`config.mk`:
```
export PLATFORM = ihp-sg13g2
export DESIGN_NAME = memory_arbiter
export DESIGN_NICKNAME = d
export VERILOG_FILES = /design/src/rtl/memory_arbiter.sv
export SDC_FILE = /design/constraint.sdc
export NUM_CORES = 1
export LEC_CHECK = 0
export BUFFER_PORTS_ARGS = -buffer_cell sg13g2_buf_2
export CORE_MARGIN = 20
export CORE_UTILIZATION = 33
export DETAILED_ROUTE_END_ITERATION = 8
export GPL_TIMING_DRIVEN = 1
export HOLD_SLACK_MARGIN = 0.06
export PLACE_DENSITY = 0.9
export SLEW_MARGIN = 20
export SYNTH_ARGS = -nofsm -noshare
export SYNTH_HDL_FRONTEND = slang
export SYNTH_SLANG_ARGS = --single-unit
```
`constraint.sdc`:
```
create_clock -name CLK -period 1.3 [get_ports CLK]
set_clock_uncertainty 0.1 [all_clocks]
set_input_delay 0.26 -clock CLK [delete_from_list [all_inputs] [get_ports CLK]]
set_output_delay 0.26 -clock CLK [all_outputs]
set_load 0.02 [all_outputs]
```
`src/rtl/memory_arbiter.sv`:
```
// Shares one single-ported RAM between the instruction-fetch port and the data port.
// Data wins arbitration. A streak limit forces instruction service, and a watchdog aborts stuck accesses.
module memory_arbiter #(
  parameter int MAX_DSTREAK = 4,
  parameter int TIMEOUT     = 64
) (
  input  logic        CLK,
  input  logic        RST,
  input  logic        iREN,
  input  logic [31:0] iaddr,
  output logic [31:0] iload,
  output logic        ihit,
  input  logic        dREN,
  input  logic        dWEN,
  input  logic [31:0] daddr,
  input  logic [31:0] dstore,
  output logic [31:0] dload,
  output logic        dhit,
  output logic        ramREN,
  output logic        ramWEN,
  output logic [31:0] ramaddr,
  output logic [31:0] ramstore,
  input  logic [31:0] ramload,
  input  logic        ram_rdy,
  output logic        err
);

  localparam int SW = $clog2(MAX_DSTREAK + 1);
  localparam int WW = $clog2(TIMEOUT);
  localparam logic [SW-1:0] STREAK_MAX = SW'(MAX_DSTREAK);
  localparam logic [WW-1:0] WAIT_LAST  = WW'(TIMEOUT - 1);

  typedef enum logic [1:0] {
    IDLE,
    IACC,
    DACC
  } stateT;

  stateT         r_state;
  stateT         w_next;
  logic [SW-1:0] r_streak;
  logic [SW-1:0] w_streakNext;
  logic [WW-1:0] r_wait;
  logic [WW-1:0] w_waitNext;
  logic          r_err;
  logic          w_errSet;
  logic          w_dreq;

  assign w_dreq = dREN | dWEN;
  assign err    = r_err;

  // Arbitration always sees the streak value that will be in effect after this cycle.
  function automatic stateT arb(input logic [SW-1:0] streak, input logic ireq, input logic dreq);
    if (ireq && ((streak == STREAK_MAX) || !dreq)) return IACC;
    else if (dreq)                                 return DACC;
    else                                           return IDLE;
  endfunction

  always_ff @(posedge CLK or posedge RST) begin
    if (RST) begin
      r_state  <= IDLE;
      r_streak <= '0;
      r_wait   <= '0;
      r_err    <= 1'b0;
    end else begin
      r_state  <= w_next;
      r_streak <= w_streakNext;
      r_wait   <= w_waitNext;
      r_err    <= r_err | w_errSet;
    end
  end

  // A dropped request aborts before ram_rdy is considered, so no hit is produced for it.
  always_comb begin
    w_next       = r_state;
    w_streakNext = r_streak;
    w_waitNext   = '0;
    w_errSet     = 1'b0;
    ramREN       = 1'b0;
    ramWEN       = 1'b0;
    ramaddr      = '0;
    ramstore     = '0;
    ihit         = 1'b0;
    dhit         = 1'b0;
    iload        = '0;
    dload        = '0;
    unique case (r_state)
      IDLE: begin
        w_next = arb(r_streak, iREN, w_dreq);
      end
      IACC: begin
        if (!iREN) begin
          w_next = IDLE;
        end else begin
          ramREN  = 1'b1;
          ramaddr = iaddr;
          if (ram_rdy) begin
            ihit         = 1'b1;
            iload        = ramload;
            w_streakNext = '0;
            w_next       = arb('0, iREN, w_dreq);
          end else if (r_wait == WAIT_LAST) begin
            w_errSet = 1'b1;
            w_next   = IDLE;
          end else begin
            w_waitNext = r_wait + 1'b1;
          end
        end
      end
      DACC: begin
        if (!w_dreq) begin
          w_next = IDLE;
        end else begin
          ramaddr = daddr;
          if (dWEN) begin
            ramWEN   = 1'b1;
            ramstore = dstore;
          end else begin
            ramREN = 1'b1;
          end
          if (ram_rdy) begin
            dhit  = 1'b1;
            dload = dWEN ? '0 : ramload;
            if (!iREN)                        w_streakNext = '0;
            else if (r_streak == STREAK_MAX)  w_streakNext = STREAK_MAX;
            else                              w_streakNext = r_streak + 1'b1;
            w_next = arb(w_streakNext, iREN, w_dreq);
          end else if (r_wait == WAIT_LAST) begin
            w_errSet = 1'b1;
            w_next   = IDLE;
          end else begin
            w_waitNext = r_wait + 1'b1;
          end
        end
      end
      default: begin
        w_next = IDLE;
      end
    endcase
  end

endmodule
```
==> results of run 1 <==
[cell families after synthesis]
group / after synthesis / synth area share (%)
AND/OR/NAND/NOR: 144 / 45.84
AO/OA/AOI/OAI: 46 / 16.81
buffers and inverters: 55 / 14.11
flip-flops: 12 / 20.69
XOR/XNOR: 5 / 2.554
[synth_stat cells (3+ instances only)]
master,instances
nand2b_1,4
dfrbpq_1,12
nand2_1,9
o21ai_1,11
buf_8,4
buf_1,14
nor2b_1,3
nor2b_2,3
inv_1,36
nor2_1,12
a22oi_1,34
xnor2_1,3
nand3_1,5
and2_1,100
[timing repair]
action	CTS
hold buffers	0
gates resized for setup	70
pin swaps	34
setup endpoints to repair	128
setup buffers	10
[stage by stage]
step	TNS [ns]	util, %	setup WS [ns]	hold WS [ns]	instances
detailed placement	-4.110	69.61	-0.08757	0.1799	554
floorplan	0	-	0.004418	0.1704	262
CTS	-14.12	81.44	-0.1688	0.1923	566
global placement	-2.237	69.61	-0.05195	0.1711	554
==> out/metrics.cfg, run 1 <==
[clocking]
cts_inserted_buffers=3
clk_path_buf_depth=2
clockRootBuffer=buf_4
htreeDepth=1
clock-sinks=12

[outcome]
tool.error=[ERROR DPL-0033] detailed placement checks failed during check placement.
outcome=did not finish
flow.stopped_at=5_1_grt

[synthesis]
avgSynthCellArea_sq_um=10.85
synth_area_sq_um=2843
synth_nets=396
synth_top_area_share_pct=31.92
netlist_top_cells_area=and2_1 32%, dfrbpq_1 21%, a22oi_1 13%
synth_cells=262
ys_ff_latch=12
synth_ff_type=dfrbpq_1
yosysWarnings=1
synth_cell_types=23
ys_seq_area_share_pct=20.69
yosysTopAreaCell=and2_1

[grt]
antenna_found_initial=0
grt_start_max_net_pins=9

[placement]
hpwl_mm=14.29
place_congestion=0.6827
portBuffers=266
place_area_sq_um=5607

[floorplan]
fp-row-count=23
start_util_pct=35.30
die_h_um=132.8
boundaryPins=267
dieWidth_um=132.8

[sta]
endpoint_type=primary output
worstEndpointGrtRepair=dload[17]

==> run 2, diff against run 1 <==
--- a/config.mk
+++ b/config.mk
@@ -10,8 +10,7 @@
 export CORE_UTILIZATION = 33
 export DETAILED_ROUTE_END_ITERATION = 8
 export GPL_TIMING_DRIVEN = 1
-export HOLD_SLACK_MARGIN = 0.06
-export PLACE_DENSITY = 0.9
+export PLACE_DENSITY_LB_ADDON = 0.15
 export SLEW_MARGIN = 20
 export SYNTH_ARGS = -nofsm -noshare
 export SYNTH_HDL_FRONTEND = slang
==> run 2 against run 1 <==
- the flow now finishes, with violations (setup timing)
- area after synthesis unchanged
- synthesized cell count unchanged
==> out/metrics.cfg, run 2 <==
[cells_and_area]
multi_input_area_sq_um=1898
layout_commonest_cell=buf_2
reg_top3=r_wait x6, r_streak x3, r_state x2
largest_register=r_wait
mostFrequentLayoutCells=175 x buf_2, 128 x buf_8, 82 x and2_1, 34 x a22oi_1, 31 x inv_1
nFillCells=97
drive_gt1_share_pct=59.52
largest_reg_flops=6
antenna_cells=0
nNetsFinal=714
area_growth_pct=172.6
regArea_sq_um=587.9

[drt]
wl_metal4_mm=2.650
wirelength_mm=23.51
drt-wirelength-per-cell_um=40.68
drcViolationCount=0
metal3_length_mm=10.18
drtPass1Iterations=4
ant_nets=0
wl_metal2_mm=10.67
drt_iter0_drc=497
via_per_inst=6.341
vias=3665

[pwr]
leakage_nw=182.4
powerDensity_nw_per_um2=487.8
max-vdd-ir-drop_uv=6413
finalPower_w=0.003780

[floorplan]
tap_cells=0
fp-row-count=23  ; unchanged
die_area_sq_um=17640
boundaryPins=267  ; unchanged
core-area_sq_um=8054
dieWidth_um=132.8  ; unchanged
die_h_um=132.8  ; unchanged
start_util_pct=35.30  ; unchanged

[grt]
grt_overflow=0
gr-usage-all-layers_pct=14.74
use_metal4_pct=0.7769
use_metal3_pct=22.70
busiest_layer=Metal2
antenna_found_initial=0
grt_pass1_vias=3179
use_metal2_pct=37.45
grt_start_max_net_pins=9
grt_pass1_wl_mm=27.87

[clocking]
clk_path_buf_depth=2  ; unchanged
cts_tree=built
clock-sinks=12  ; unchanged
htreeDepth=1  ; unchanged
cts_inserted_buffers=3  ; unchanged
insertion_delay_ns=0.17
cts.clk_slew.worst_paths_ns=0.05
clockRootBuffer=buf_4

[synthesis]
yosysMostFrequentCell=and2_1
synth_ff_type=dfrbpq_1
synth_nets=396  ; unchanged
ys_ff_latch=12  ; unchanged
synth_cell_types=23  ; unchanged
yosysWarnings=1  ; unchanged
avgSynthCellArea_sq_um=10.85  ; unchanged
ys_seq_area_share_pct=20.69  ; unchanged
synth_cells=262  ; unchanged
yosysTopAreaCell=and2_1
synth_area_sq_um=2843  ; unchanged
synth_common_cells=100 x and2_1, 36 x inv_1, 34 x a22oi_1
netlist_top_cells_area=and2_1 32%, dfrbpq_1 21%, a22oi_1 13%
synth_top_area_share_pct=31.92  ; unchanged

[placement]
place_congestion=0.6610  ; -3.2%
portBuffers=266  ; unchanged
hpwl_mm=13.73  ; -3.9%

[critical_path]
worst_setup_path_end_kind=output port
path_max_fanout=8
worstPathArrival_ns=1.29
r2r_slack_ns=-0.10
cp-start-kind=flop
rr_startpoint=r_state[1]
critical_path_class=flop to output port
worstPathRequired_ns=0.94
timing.rr.end=r_state[0]
r2r_cells=10

[sta]
drv_fanout=0
maxSlewHeadroom_pct=91.08
worst_slew_pin_slew_ns=0.2238
finalSetupViolations=142
period_needed_ns=1.646
maxSlewViolCount=0
timing.final.crit_share_pct=126.6
rsz0062_at_grt=true
finalSetupTns_ns=-27.46
finalHoldViolCount=0
timing.final.ws_setup_ns=-0.3459
timing.fmax_mhz=607.6

[worst_hold_path]
hold_path.class=flop to flop
holdPathEnd=r_wait[0]
hold_depth=1
min-delay-start=r_wait[0]

[outcome]
outcome=finished with violations
violations=setup timing

[job]
drv_cap=0

-- run 2: cell counts after synthesis --
Identical to the previous run, type by type.
-- run 2: through the flow --
step	setup slack, ns	instances	hold slack, ns	area (sq um)	util [%]
after detailed placement	-0.1769	559	0.1774	5686	70.60
after floorplan	0.004418	262	0.1704	2845	-
after global placement	-0.04204	558	0.1705	5679	70.51
after global routing	-0.3657	578	0.2374	7749	96.22
final	-0.3459	578	0.2201	7749	96.22
after CTS	-0.1676	572	0.1998	7383	91.66
-- run 2: timing repair --
| action | CTS | global route |
|---|---|---|
| endpoints found under the setup margin | 124 | 135 |
| setup buffers | 12 | 10 |
| resized for setup | 125 | 49 |
| endpoints found under the hold margin | 0 | 0 |
| hold buffers | 0 | 0 |
| pin swaps | 74 | 20 |
-- run 2: how the worst max path moves through the flow --
stage | from | end | slack, ns | cells after the start
after floorplan | r_state[1] | dload[10] | 0.004 | 5
after global placement | iREN | ramaddr[4] | -0.04 | 8
after detailed placement | dWEN | dload[27] | -0.18 | 9
after CTS | r_state[1] | dload[27] | -0.17 | 8
after global routing | r_state[1] | ramaddr[27] | -0.37 | 9
final | r_state[1] | ramaddr[27] | -0.35 | 9
-- run 2: cell families (layout without fill, tap and decap cells) --
| group | Yosys count | in the layout | synth area share [%] |
|---|---|---|---|
| AOI/OAI and AO/OA | 46 | 46 | 16.81 |
| and+or+nand+nor | 144 | 144 | 45.84 |
| buffers and inverters | 55 | 371 | 14.11 |
| xor gates and xnor gates | 5 | 5 | 2.554 |
| DFF | 12 | 12 | 20.69 |
-- run 2: where the power goes --
group | internal (W) | total, W | switching (W)
combinational | 0.00162 | 0.00299 | 0.00137
sequential | 0.000581 | 0.000623 | 0.0000422
clock | 0.0000851 | 0.000168 | 0.0000825
total | 0.00228 | 0.00378 | 0.00150
-- run 2: layout make-up --
type                    count  share of cell area, %
repair buffers            332                  64.72
multi-input cells         195                  24.49
flip-flops and latches     12                  7.586
inverters                  36                  2.646
clock buffers               3                 0.5619
-- run 2: critical path, stage by stage, from the launching register on --
cell      delay (ns)
dfrbpq_1        0.19
buf_1           0.08
buf_2           0.10
nor2b_2         0.10
and2_2          0.16
buf_8           0.10
buf_8           0.08
a22oi_1         0.12
inv_2           0.08
buf_8           0.09
-- run 2: layer usage --
metal | vias to the layer above | share of wire, %
Metal1 | 1474 | -
Metal2 | 1823 | 45
Metal3 | 360 | 43
Metal4 | 8 | 11
Metal5 | - | 0.081
Note: power is estimated with default switching activity, not from simulation.
==> run 3, diff against run 2 <==
--- a/config.mk
+++ b/config.mk
@@ -8,6 +8,7 @@
 export BUFFER_PORTS_ARGS = -buffer_cell sg13g2_buf_2
 export CORE_MARGIN = 20
 export CORE_UTILIZATION = 33
+export CTS_BUF_LIST = sg13g2_buf_8
 export DETAILED_ROUTE_END_ITERATION = 8
 export GPL_TIMING_DRIVEN = 1
 export PLACE_DENSITY_LB_ADDON = 0.15
==> run 3 against run 2 <==
- the flow now stops in 5_1_grt
- area after synthesis unchanged
- synthesized cell count is the same
==> out/metrics.cfg, run 3 <==
[outcome]
outcome=did not finish
flow.stopped_at=5_1_grt
tool.error=[ERROR DPL-0038] Utilization greater than 100%, impossible to legalize

[synthesis]
synth_common_cells=100 x and2_1, 36 x inv_1, 34 x a22oi_1
synth_top_area_share_pct=31.92  ; unchanged
ys_seq_area_share_pct=20.69  ; unchanged
netlist_top_cells_area=and2_1 32%, dfrbpq_1 21%, a22oi_1 13%
synth-xor-area-share_pct=2.554  ; unchanged
yosysWarnings=1  ; unchanged
synth_area_sq_um=2843  ; unchanged
avgSynthCellArea_sq_um=10.85  ; unchanged
synth_compound_area_share_pct=16.81  ; unchanged
ys_ff_latch=12  ; unchanged
synth_comb_area_leader=simple AND/OR/NAND/NOR gates
synth_ff_type=dfrbpq_1
synth_mux_area_share_pct=0  ; unchanged
synth_cell_types=23  ; unchanged
synth_cells=262  ; unchanged
synth_nets=396  ; unchanged
yosysMostFrequentCell=and2_1
yosys.area_share.simple_pct=45.84  ; unchanged
yosysTopAreaCell=and2_1

[clocking]
clockRootBuffer=buf_8
cts_inserted_buffers=3  ; unchanged
clock-sinks=12  ; unchanged
htreeDepth=1  ; unchanged
holdBufCountCts=0  ; unchanged
clk_path_buf_depth=2  ; unchanged

[floorplan]
start_util_pct=35.30  ; unchanged
dieWidth_um=132.8  ; unchanged
fp-row-count=23  ; unchanged
die_h_um=132.8  ; unchanged
boundaryPins=267  ; unchanged

[sta]
worstEndpointGrtRepair=dload[0]
endpoint_type=primary output

[placement]
place_ws_ns=-0.1769  ; unchanged
hpwl_mm=13.73  ; unchanged
portBuffers=266  ; unchanged
place_congestion=0.6610  ; unchanged
post-place-cells=559  ; unchanged

[grt]
grt_start_max_net_pins=9

[run 3: what timing repair did]
| item | 4_1_cts |
|---|---|
| setup buffers | 12 |
| setup endpoints to repair | 114 |
| pin swaps | 68 |
| gates resized for setup | 107 |
[run 3: logic make-up after synthesis]
family,count (synthesis)
buf+inv,55
flops,12
xor+xnor,5
simple gates,144
compound gates,46
[run 3: metrics by stage]
step | util (%) | setup TNS (ns) | area [sq um] | hold slack, ns
3_3_place_gp | 70.51 | -1.631 | 5679 | 0.1705
2_1_floorplan | - | 0 | 2845 | 0.1704
4_1_cts | 89.01 | -7.582 | 7169 | 0.1955
3_5_place_dp | 70.60 | -3.668 | 5686 | 0.1774
